$ cat src/rtl/multicycle_ctrl.sv
// Multi-cycle control unit for the MIPS-subset core: sequences IF/ID/EX/MEM/WB,
// handles memory ready handshakes, branch/jump sequencing, illegal-op trapping and retire counting.
module multicycle_ctrl #(
    parameter int ALUOP_W   = 4,
    parameter int CNT_W     = 32,
    parameter bit BRANCH_EN = 1'b1
) (
    input  logic               clk,
    input  logic               rst,
    input  logic [5:0]         op,
    input  logic [5:0]         funct,
    input  logic               zero,
    input  logic               imem_ready,
    input  logic               dmem_ready,
    output logic [2:0]         state,
    output logic               imem_req,
    output logic               ir_write,
    output logic               pc_write,
    output logic [1:0]         pc_src,
    output logic               reg_write,
    output logic [ALUOP_W-1:0] aluop,
    output logic               s_num_write,
    output logic [1:0]         s_ext,
    output logic               s_b,
    output logic               s_data_write,
    output logic               mem_read,
    output logic               mem_write,
    output logic               illegal,
    output logic [CNT_W-1:0]   retired
);

    typedef enum logic [2:0] {
        S_IF   = 3'd0,
        S_ID   = 3'd1,
        S_EX   = 3'd2,
        S_MEM  = 3'd3,
        S_WB   = 3'd4,
        S_TRAP = 3'd7
    } state_t;

    typedef enum logic [2:0] {
        C_ALU, C_LW, C_SW, C_BEQ, C_BNE, C_JMP, C_ILL
    } class_t;

    localparam logic [1:0] EXTOP_ZEROEXTEND = 2'd0;
    localparam logic [1:0] EXTOP_SIGNEXTEND = 2'd1;

    localparam logic [1:0] PC_PLUS4  = 2'd0;
    localparam logic [1:0] PC_BRANCH = 2'd1;
    localparam logic [1:0] PC_JUMP   = 2'd2;

    // ALU codes follow the low bits of the matching SPECIAL funct (ADDU=0x21, SUBU=0x23, ...).
    localparam logic [ALUOP_W-1:0] ALU_ADDU = ALUOP_W'(4'h1);
    localparam logic [ALUOP_W-1:0] ALU_SUBU = ALUOP_W'(4'h3);
    localparam logic [ALUOP_W-1:0] ALU_AND  = ALUOP_W'(4'h4);
    localparam logic [ALUOP_W-1:0] ALU_OR   = ALUOP_W'(4'h5);
    localparam logic [ALUOP_W-1:0] ALU_LUI  = ALUOP_W'(4'hF);

    state_t              state_q;
    class_t              cls_q;

    class_t              dec_cls;
    logic [ALUOP_W-1:0]  dec_aluop;
    logic                dec_num_write;
    logic [1:0]          dec_ext;
    logic                dec_b;
    logic                dec_data_write;

    logic                unused_funct;
    assign unused_funct = ^funct;

    assign state = state_q;

    // NOTE: every signal gets a default before the case so no latch is inferred.
    always_comb begin
        dec_cls        = C_ILL;
        dec_aluop      = '0;
        dec_num_write  = 1'b0;
        dec_ext        = EXTOP_ZEROEXTEND;
        dec_b          = 1'b0;
        dec_data_write = 1'b0;
        unique case (op)
            6'h00: begin
                dec_cls       = C_ALU;
                dec_aluop     = funct[ALUOP_W-1:0];
                dec_num_write = 1'b1;
            end
            6'h08, 6'h09: begin
                dec_cls   = C_ALU;
                dec_aluop = ALU_ADDU;
                dec_ext   = EXTOP_SIGNEXTEND;
                dec_b     = 1'b1;
            end
            6'h0C: begin
                dec_cls   = C_ALU;
                dec_aluop = ALU_AND;
                dec_b     = 1'b1;
            end
            6'h0D: begin
                dec_cls   = C_ALU;
                dec_aluop = ALU_OR;
                dec_b     = 1'b1;
            end
            6'h0F: begin
                dec_cls   = C_ALU;
                dec_aluop = ALU_LUI;
                dec_b     = 1'b1;
            end
            6'h23, 6'h2B: begin
                dec_cls        = (op == 6'h23) ? C_LW : C_SW;
                dec_aluop      = ALU_ADDU;
                dec_ext        = EXTOP_SIGNEXTEND;
                dec_b          = 1'b1;
                dec_data_write = (op == 6'h23);
            end
            6'h04, 6'h05: begin
                if (BRANCH_EN) begin
                    dec_cls   = (op == 6'h04) ? C_BEQ : C_BNE;
                    dec_aluop = ALU_SUBU;
                    dec_ext   = EXTOP_SIGNEXTEND;
                end
            end
            6'h02: begin
                if (BRANCH_EN) dec_cls = C_JMP;
            end
            default: ;
        endcase
    end

    // NOTE: sequential state uses non-blocking assignments only.
    always_ff @(posedge clk or posedge rst) begin
        if (rst) begin
            state_q      <= S_IF;
            cls_q        <= C_ALU;
            aluop        <= '0;
            s_num_write  <= 1'b0;
            s_ext        <= EXTOP_ZEROEXTEND;
            s_b          <= 1'b0;
            s_data_write <= 1'b0;
            illegal      <= 1'b0;
            retired      <= '0;
        end else begin
            case (state_q)
                S_IF: begin
                    if (imem_ready) state_q <= S_ID;
                end
                S_ID: begin
                    if (dec_cls == C_ILL) begin
                        state_q <= S_TRAP;
                        illegal <= 1'b1;
                    end else begin
                        cls_q        <= dec_cls;
                        aluop        <= dec_aluop;
                        s_num_write  <= dec_num_write;
                        s_ext        <= dec_ext;
                        s_b          <= dec_b;
                        s_data_write <= dec_data_write;
                        if (dec_cls == C_JMP) begin
                            state_q <= S_IF;
                            retired <= retired + CNT_W'(1);
                        end else begin
                            state_q <= S_EX;
                        end
                    end
                end
                S_EX: begin
                    case (cls_q)
                        C_BEQ, C_BNE: begin
                            state_q <= S_IF;
                            retired <= retired + CNT_W'(1);
                        end
                        C_LW, C_SW: state_q <= S_MEM;
                        default:    state_q <= S_WB;
                    endcase
                end
                S_MEM: begin
                    if (dmem_ready) begin
                        if (cls_q == C_SW) begin
                            state_q <= S_IF;
                            retired <= retired + CNT_W'(1);
                        end else begin
                            state_q <= S_WB;
                        end
                    end
                end
                S_WB: begin
                    state_q <= S_IF;
                    retired <= retired + CNT_W'(1);
                end
                S_TRAP: state_q <= S_TRAP;
                default: state_q <= S_IF;
            endcase
        end
    end

    // Strobes are gated by rst so an abort drops them at once, not at the next edge.
    always_comb begin
        imem_req  = 1'b0;
        ir_write  = 1'b0;
        pc_write  = 1'b0;
        pc_src    = PC_PLUS4;
        reg_write = 1'b0;
        mem_read  = 1'b0;
        mem_write = 1'b0;
        if (!rst) begin
            case (state_q)
                S_IF: begin
                    imem_req = 1'b1;
                    ir_write = imem_ready;
                    pc_write = imem_ready;
                end
                S_ID: begin
                    if (dec_cls == C_JMP) begin
                        pc_write = 1'b1;
                        pc_src   = PC_JUMP;
                    end
                end
                S_EX: begin
                    if (cls_q == C_BEQ) begin
                        pc_write = zero;
                        pc_src   = PC_BRANCH;
                    end else if (cls_q == C_BNE) begin
                        pc_write = !zero;
                        pc_src   = PC_BRANCH;
                    end
                end
                S_MEM: begin
                    mem_read  = (cls_q == C_LW);
                    mem_write = (cls_q == C_SW);
                end
                S_WB: reg_write = 1'b1;
                default: ;
            endcase
        end
    end

endmodule
$ cat config.mk
export PLATFORM = asap7
export DESIGN_NAME = multicycle_ctrl
export DESIGN_NICKNAME = d
export VERILOG_FILES = /design/src/rtl/multicycle_ctrl.sv
export SDC_FILE = /design/constraint.sdc
export NUM_CORES = 1
export LEC_CHECK = 0
export BUFFER_PORTS_ARGS = -buffer_cell BUFx3_ASAP7_75t_R
export CAP_MARGIN = 20
export CORE_MARGIN = 0.5
export CORE_UTILIZATION = 56
export CORNER = WC
export DETAILED_ROUTE_END_ITERATION = 10
export PLACE_DENSITY_LB_ADDON = 0.05
export SLEW_MARGIN = 20
export SYNTH_ARGS = -nofsm -noshare
export SYNTH_HDL_FRONTEND = slang
export SYNTH_SLANG_ARGS = --single-unit
$ cat constraint.sdc
# times in ps, capacitances in fF
create_clock -name clk -period 620 [get_ports clk]
set_input_delay 155 -clock clk [delete_from_list [all_inputs] [get_ports clk]]
set_output_delay 155 -clock clk [all_outputs]
set_load 3 [all_outputs]
==> qor.txt, run 1 <==
status: completed
Fin. Hold Viols: 0
IO Count: 70
H-tree lvl count: 2
Synth area leaders: DFFASRHQNx1 (43%), XNOR2x2 (8.1%), INVx1 (6.3%)
global-route track usage on M3: 0.219
Crit Path Max Fanout: 6
Synth top area share: 0.427
M2 Use GR: 0.225
Hold WC Path Type: register to register
Setup CP Type: register to output port
Clk Latency, worst-skew pair: 84 ps
root cell of the clock tree: BUFx2
GP Congestion: 0.529
max_slew headroom: 0.299
pwr dens: 4500 mW/mm^2
grt ovf: 0
commonest cells in the netlist: INVx1 (60), DFFASRHQNx1 (47), OR3x1 (23)
Period Utilization, post-route: 0.969
register bit total from synthesis: 47
Die Height: 9.63 um
Leakage Power: 625 nW
Routed Wire Length: 739 um
nets@finish: 437
Max Root-Sink Buffers: 2
Rows: 31
max cap viols: 0
Tot GR Track Use: 0.102
mapped cell area: 41.7 um^2
M4 Usage GRT: 0.0227
TritonCTS clock tree: built
Worst VDD drop: 1530 uV
sequential share of the synthesized area: 0.427
mean routed wirelength per cell: 1.53 um
Clock transition at path regs: 63 ps
Main synth FF type: DFFASRHQNx1
vias in the first global route: 2873
Num CTS Buffers: 5
HPWL Detailed: 568 um
RSZ-0062 raised after global routing: false
Remaining DRCs: 0
Unique masters post-synth: 36
global-route wire length before repair: 1210 um
CP max stage cell: DFFASRHQNx1
non-filler cells, final: 483
Final setup viols: 0
FMAX: 1660 MHz
Slew @ Worst Pin: 224 ps
Tmin final: 601 ps
area leader, netlist: DFFASRHQNx1
largest net degree at the start of global routing: 33
Critical Path Sink Type: output port
most frequent cell after synthesis: INVx1
Clock Skew: 9.46 ps
die span in x: 9.63 um
syn avg cell area: 0.138 um^2
Initial Util: 0.580
CP peak stage delay: 131 ps
Core ar.: 71.9 um^2
area grow syn2layout: 25.3%
worst path required time: 465 ps
Vias/cell: 6.38
Yosys Warn Count: 1
CTS Hold Bufs: 0
asr flop ratio synth: 1.00
die area: 92.7 um^2
pre-CTS setup slack: 32.0 ps
Inst Count DP: 470
max-slew violation count: 0
cells after synthesis: 302
CP cell instances: INVx1 > OR3x1 > OA222x2 > NOR2x1 > BUFx3
drt first-iter violations: 37
CP Launch Type: register
Final WS setup: 19.1 ps
share of cells above drive strength 1: 0.371
setup TNS: 0 ps
via count: 3083
Pre-antenna DRT Iters: 5
Most Used Layer, Global Route: M2
number of buffers added on ports: 66
clock tree sinks: 47
# diodes: 0
antenna-violating nets left: 0
Worst Path Arrival: 446 ps
## worst max-delay path, delay by kind of cell, from the launching register on
kind | cells | cell delay, ps
AO/OA/AOI/OAI | 1 | 67
buffers and inverters | 2 | 83
AND/OR/NAND/NOR | 2 | 80
flip-flops | 1 | 131
## cell usage in the layout, fill, tap and decap left out, types with 10 or more instances in the layout
cell type     n
BUFx3        67
INVx1        59
DFFASRHQNx1  47
TIEHIx1      47
OR3x1        23
XNOR2x2      21
AO21x1       18
BUFx2        13
AND2x2       11
OR4x2        10
## cells by family (layout without fill, tap and decap cells)
family	Yosys count	in the layout	synth area share
AND/OR/NAND/NOR	106	106	0.250
flip-flops	47	47	0.427
buffers and inverters	74	147	0.0870
other	2	48	0.00210
AO/OA/AOI/OAI	42	42	0.111
XOR/XNOR	31	31	0.122
## routing by layer
layer	vias up	wire length, um
M4	50	59
M5	0	33
M7	-	0
M6	0	0
M2	1656	252
M1	1189	-
M3	188	395
## final cells by class
| type | count | area [um^2] |
|---|---|---|
| clock buffer | 7 | 0.744 |
| clock inverter | 1 | 0.0729 |
| fill | 418 | 19.6 |
| inverter | 61 | 2.70 |
| multi-input combinational | 179 | 20.2 |
| sequential | 47 | 17.8 |
| tap | 62 | 1.81 |
| tie | 48 | 2.10 |
| timing repair buffer | 78 | 6.85 |
## path summary, 6_finish.rpt
kind / from / to / slack (ps) / cells past startpoint
min in group asynchronous: rst / state[0] / 127 / 2
max in group asynchronous: rst / retired[27] / 345 / 3
max reg2reg: retired[7] / retired[29] / 83 / 6
min: aluop[0] / aluop[0] / 84 / 1
min reg2reg: aluop[0] / aluop[0] / 84 / 1
max: state[1] / pc_write / 19 / 5
## flip-flops by register name, summed over array words and instances, names as in the netlist
| signal | count |
|---|---|
| illegal | 1 |
| s_num_write | 1 |
| s_data_write | 1 |
| s_b | 1 |
| retired | 32 |
| aluop | 4 |
| state | 3 |
| s_ext | 1 |
| cls_q | 3 |
## metrics by stage
| step | hold slack, ps | utilization | instance area, um^2 | power (W) |
|---|---|---|---|---|
| floorplan | 80.9 | - | 43.7 | 0.000167 |
| global placement | 83.6 | 0.707 | 50.8 | 0.000193 |
| detailed placement | 85.8 | 0.711 | 51.1 | 0.000195 |
| CTS | 83.9 | 0.722 | 51.9 | 0.000233 |
| global route | 86.9 | 0.727 | 52.3 | 0.000243 |
| finish | 84.2 | 0.727 | 52.3 | 0.000235 |
## timing repair
| action | 4_1_cts | 5_1_grt |
|---|---|---|
| setup endpoints to repair | 0 | 2 |
| gates resized for setup | 0 | 0 |
| setup buffers | 0 | 5 |
## report_power, final
group          switching, W  leakage (nW)  internal (W)
combinational     0.0000622           517     0.0000551
sequential        0.0000123          94.4     0.0000663
clock             0.0000221          13.3     0.0000166
total             0.0000965           625      0.000138
Power figures use the tool's default switching activity.
==> run 2: changes to the inputs <==
- CORE_UTILIZATION: 56 -> 60
- clock period: 620 -> 770 ps (I/O delays scaled with it)
==> run 2 against run 1 <==
Combinational power decreased by 24%. Critical endpoint unchanged. Clock power down 20%. Core utilization up 4.3 points. Hold slack worse by 2.2 ps. Highest routed layer unchanged. Final cell count is 2.1% lower. Design area down 1.4%. Wire length fell by 1.9%. Critical path type is now input pin to output port. Register-to-register slack better by 130 ps. Global-route usage up 0.059 points.
==> qor.txt, run 2 (synthesis results as in run 1) <==
pre-CTS setup slack: 114 ps
cts repair resizes: 0
GP Congestion: 0.548
share of cells above drive strength 1: 0.358
WHS: 82.0 ps
largest net degree at the start of global routing: 33
Hold WC Path Type: register to register
H-tree lvl count: 2
root cell of the clock tree: BUFx2
max cap viols: 0
number of buffers added on ports: 66
reg2reg start: retired[5]
Tot Pwr: 0.000186 W
top flop regs: retired: 32 flops, aluop: 4 flops
top layer in use: M5
mean routed wirelength per cell: 1.53 um
Die Height: 9.34 um
Max Root-Sink Buffers: 2
Remaining DRCs: 0
Top reg by flops: retired
Final setup viols: 0
IO Count: 70
die span in x: 9.34 um
Worst R2R Path Depth: 6
Initial Util: 0.623
antenna-violating nets left: 0
max FFs per register: 32
pwr dens: 3620 mW/mm^2
Vias/cell: 6.45
Slew @ Worst Pin: 179 ps
status: completed
vias in the first global route: 2857
area grow syn2layout: 23.6%
Worst Path Arrival: 469 ps
M2 WL: 256 um
Clk Latency, worst-skew pair: 84 ps
Critical Path Sink Type: output port
nets@finish: 429
RSZ-0062 raised after global routing: false
Worst VDD drop: 1250 uV
hold_sp: aluop[0]
worst reg2reg setup slack: 213 ps
Layout fillers: 355
Pre-antenna DRT Iters: 3
grt ovf: 0
commonest non-fill, non-tap cell in the layout: BUFx3
setup repair bufs after CTS: 0
Clock transition at path regs: 63 ps
worst path required time: 578 ps
drt first-iter violations: 79
Core ar.: 66.9 um^2
M4 wire length: 60 um
commonest non-fill, non-tap cells in the layout: BUFx3 (67), INVx1 (59), DFFASRHQNx1 (47), TIEHIx1 (47), OR3x1 (23)
Final WS setup: 108 ps
M3 WL post-DR: 381 um
Fin. Hold Viols: 0
Num CTS Buffers: 5
die area: 87.2 um^2
Post-Route Utilization: 0.770
Tmin final: 662 ps
TritonCTS clock tree: built
CTS Hold Bufs: 0
# diodes: 0
Setup CP Type: input pin to output port
FMAX: 1510 MHz
Tot GR Track Use: 0.103
max-slew violation count: 0
Worst Hold Depth: 1
Rows: 30
global-route wire length before repair: 1200 um
CP Launch Type: input pin
HPWL Detailed: 554 um
WHS Endpoint: aluop[0]
Clock Skew: 10.3 ps
Crit Path Max Fanout: 8
setup TNS: 0 ps
Leakage Power: 612 nW
max_slew headroom: 0.441
via count: 3051
Routed Wire Length: 725 um
Period Utilization, post-route: 0.859
clock tree sinks: 47
reg-to-reg endpoint: retired[29]
run 2: how the worst max path moves through the flow:
stage	cells after the start	slack, ps	start	to
final	6	108	op[1]	pc_write
after global routing	5	95	state[2]	pc_write
after CTS	5	113	state[2]	pc_write
after detailed placement	6	114	op[1]	pc_write
after global placement	6	113	op[1]	pc_write
after floorplan	4	182	op[5]	pc_write
run 2: cell type report:
cell class / count / area (um^2) / area share
clock buffer: 7 / 0.744 / 0.0144
clock inverter: 1 / 0.0729 / 0.00141
inverter: 61 / 2.70 / 0.0523
multi-input combinational: 179 / 20.2 / 0.391
sequential: 47 / 17.8 / 0.346
tap: 60 / 1.75 / 0.0339
tie: 48 / 2.10 / 0.0407
timing repair buffer: 70 / 6.20 / 0.120
run 2: critical path, cell delays in order:
cell,delay (ps)
BUFx3,29
INVx1,41
OR5x1,102
OA222x2,56
NOR2x1,16
BUFx3,31
run 2: power breakdown:
group	leakage, nW	total [W]	internal, W	switching, W
combinational	504	0.0000901	0.0000421	0.0000474
sequential	94.4	0.0000653	0.0000534	0.0000118
clock	13.3	0.0000311	0.0000134	0.0000177
run 2: per-layer routing:
layer | vias up | GRT usage
M5 | 0 | 0.0303
M7 | - | 0
M6 | 0 | 0
M1 | 1173 | -
M4 | 40 | 0.0272
M2 | 1639 | 0.233
M3 | 199 | 0.214
run 2: through the flow:
step | cells | instance area [um^2]
floorplan | 348 | 43.7
global placement | 463 | 50.5
detailed placement | 465 | 50.7
CTS | 473 | 51.6
global route | 473 | 51.6
finish | 473 | 51.6
==> run 3: changes to the inputs <==
- CORE_UTILIZATION: 60 -> 37
==> run 3 against run 2 <==
Final cell count up 3.6%. Critical path depth is the same. Flip-flop and latch count unchanged. Design area grew 0.59%. Clock power decreased by 3%. Global-route usage shrank 3.1 points. First-iteration DRC count rose by 7.6%. Power shrank 1.1%. Non-clock buffer count down 1. Clock-buffer cell count is 1 higher. Sequential share of layout area decreased by 0.20 points. Critical path type unchanged. Critical endpoint unchanged. Largest power group unchanged.
==> qor.txt, run 3 (synthesis results as in run 1) <==
Flop pwr share: 0.354
commonest non-fill, non-tap cell in the layout: BUFx3
Remaining DRCs: 0
CP max stage cell: OR5x1
grt ovf: 0
worst path required time: 578 ps
Clock Skew: 9.57 ps
Leakage Power: 606 nW
max cap viols: 0
Comb pwr share: 0.482
setup repair bufs after CTS: 0
root cell of the clock tree: BUFx2
max FFs per register: 32
via count: 3085
NetSw: 0.0000764 W
Critical Path Sink Type: output port
Num CTS Buffers: 5
Routed Wire Length: 790 um
Setup CP Type: input pin to output port
global-route wire length before repair: 1290 um
Final setup viols: 0
Initial Util: 0.376
CP cell instances: BUFx3 > INVx1 > OR5x1 > OA222x2 > NOR2x1 > BUFx3
sequential cell area: 17.8 um^2
Top reg by flops: retired
commonest non-fill, non-tap cells in the layout: BUFx3 (67), INVx1 (59), DFFASRHQNx1 (47), TIEHIx1 (47), OR3x1 (23)
clock tree sinks: 47
Int Pwr: 0.000107 W
Layout fillers: 630
area grow syn2layout: 24.3%
Crit Path Max Fanout: 8
Tot Pwr: 0.000184 W
M4 wire length: 54 um
pwr dens: 3560 mW/mm^2
TritonCTS clock tree: built
CP dominant cell by count: BUFx3
Rows: 39
number of buffers added on ports: 66
Worst Path Arrival: 463 ps
Tot GR Track Use: 0.0724
Worst VDD drop: 1320 uV
Max Root-Sink Buffers: 2
nets@finish: 428
vias in the first global route: 2917
setup TNS: 0 ps
Vias/cell: 6.30
# diodes: 0
Slew @ Worst Pin: 216 ps
Fin. Hold Viols: 0
H-tree lvl count: 2
multi-input logic area: 20.2 um^2
Hold WC Path Type: register to register
largest net degree at the start of global routing: 33
status: completed
M2 WL: 319 um
Clk Latency, worst-skew pair: 84 ps
share of cells above drive strength 1: 0.357
top flop regs: retired: 32 flops, aluop: 4 flops
Core ar.: 111 um^2
Sw Ratio: 0.414
antenna-violating nets left: 0
CP peak stage delay: 98 ps
Clock transition at path regs: 61 ps
die area: 135 um^2
GP Congestion: 0.505
Worst Path Buf+Inv: 3
max-slew violation count: 0
die span in x: 11.6 um
cts repair resizes: 0
Die Height: 11.6 um
Period Utilization, post-route: 0.851
max_slew headroom: 0.325
FMAX: 1530 MHz
CP Launch Type: input pin
mean routed wirelength per cell: 1.61 um
HPWL Detailed: 584 um
RSZ-0062 raised after global routing: false
Clk pwr share: 0.164
CTS Hold Bufs: 0
drt first-iter violations: 85
CP delay by family, top: simple AND/OR/NAND/NOR gates
IO Count: 70
M3 WL post-DR: 384 um
Tmin final: 656 ps
Pre-antenna DRT Iters: 4
==> run 3: area by class of cell <==
class,count,share of cell area
clock buffer,8,0.0152
sequential,47,0.344
tie,48,0.0405
inverter,61,0.0520
timing repair buffer,69,0.116
tap,78,0.0439
multi-input combinational,179,0.389
==> run 3: per-stage QoR <==
stage	hold WS [ps]	utilization	setup WS [ps]	std cells	area (um^2)
finish	82.0	0.468	114	490	51.9
global route	84.9	0.468	94.7	490	51.9
CTS	83.2	0.468	114	490	51.9
detailed placement	85.1	0.461	115	482	51.1
global placement	84.2	0.461	113	482	51.1
floorplan	80.9	-	182	348	43.7
==> run 3: worst paths after layout <==
kind | start | to | slack, ps | cells after the start
min in group asynchronous | rst | state[0] | 164 | 2
max in group asynchronous | rst | s_num_write | 435 | 3
hold / removal | aluop[0] | aluop[0] | 82 | 1
setup / recovery | op[1] | pc_write | 114 | 6
setup reg to reg | retired[5] | retired[29] | 211 | 6
hold reg to reg | aluop[0] | aluop[0] | 82 | 1
==> run 3: power by group through the flow <==
stage	Clock, W	Sequential [W]	Combinational (W)
global route	0.0000327	0.0000662	0.0000936
detailed placement	0	0.0000664	0.0000894
CTS	0.0000310	0.0000652	0.0000896
finish	0.0000302	0.0000652	0.0000890
floorplan	0	0.0000623	0.0000720
global placement	0	0.0000665	0.0000892
==> run 3: layer usage <==
| layer | global-route usage | part of all wire | up-vias |
|---|---|---|---|
| M7 | 0 | 0 | - |
| M6 | 0 | 0 | 0 |
| M5 | 0.0223 | 0.041 | 0 |
| M4 | 0.0228 | 0.068 | 43 |
| M3 | 0.144 | 0.49 | 162 |
| M2 | 0.166 | 0.40 | 1707 |
| M1 | - | - | 1173 |
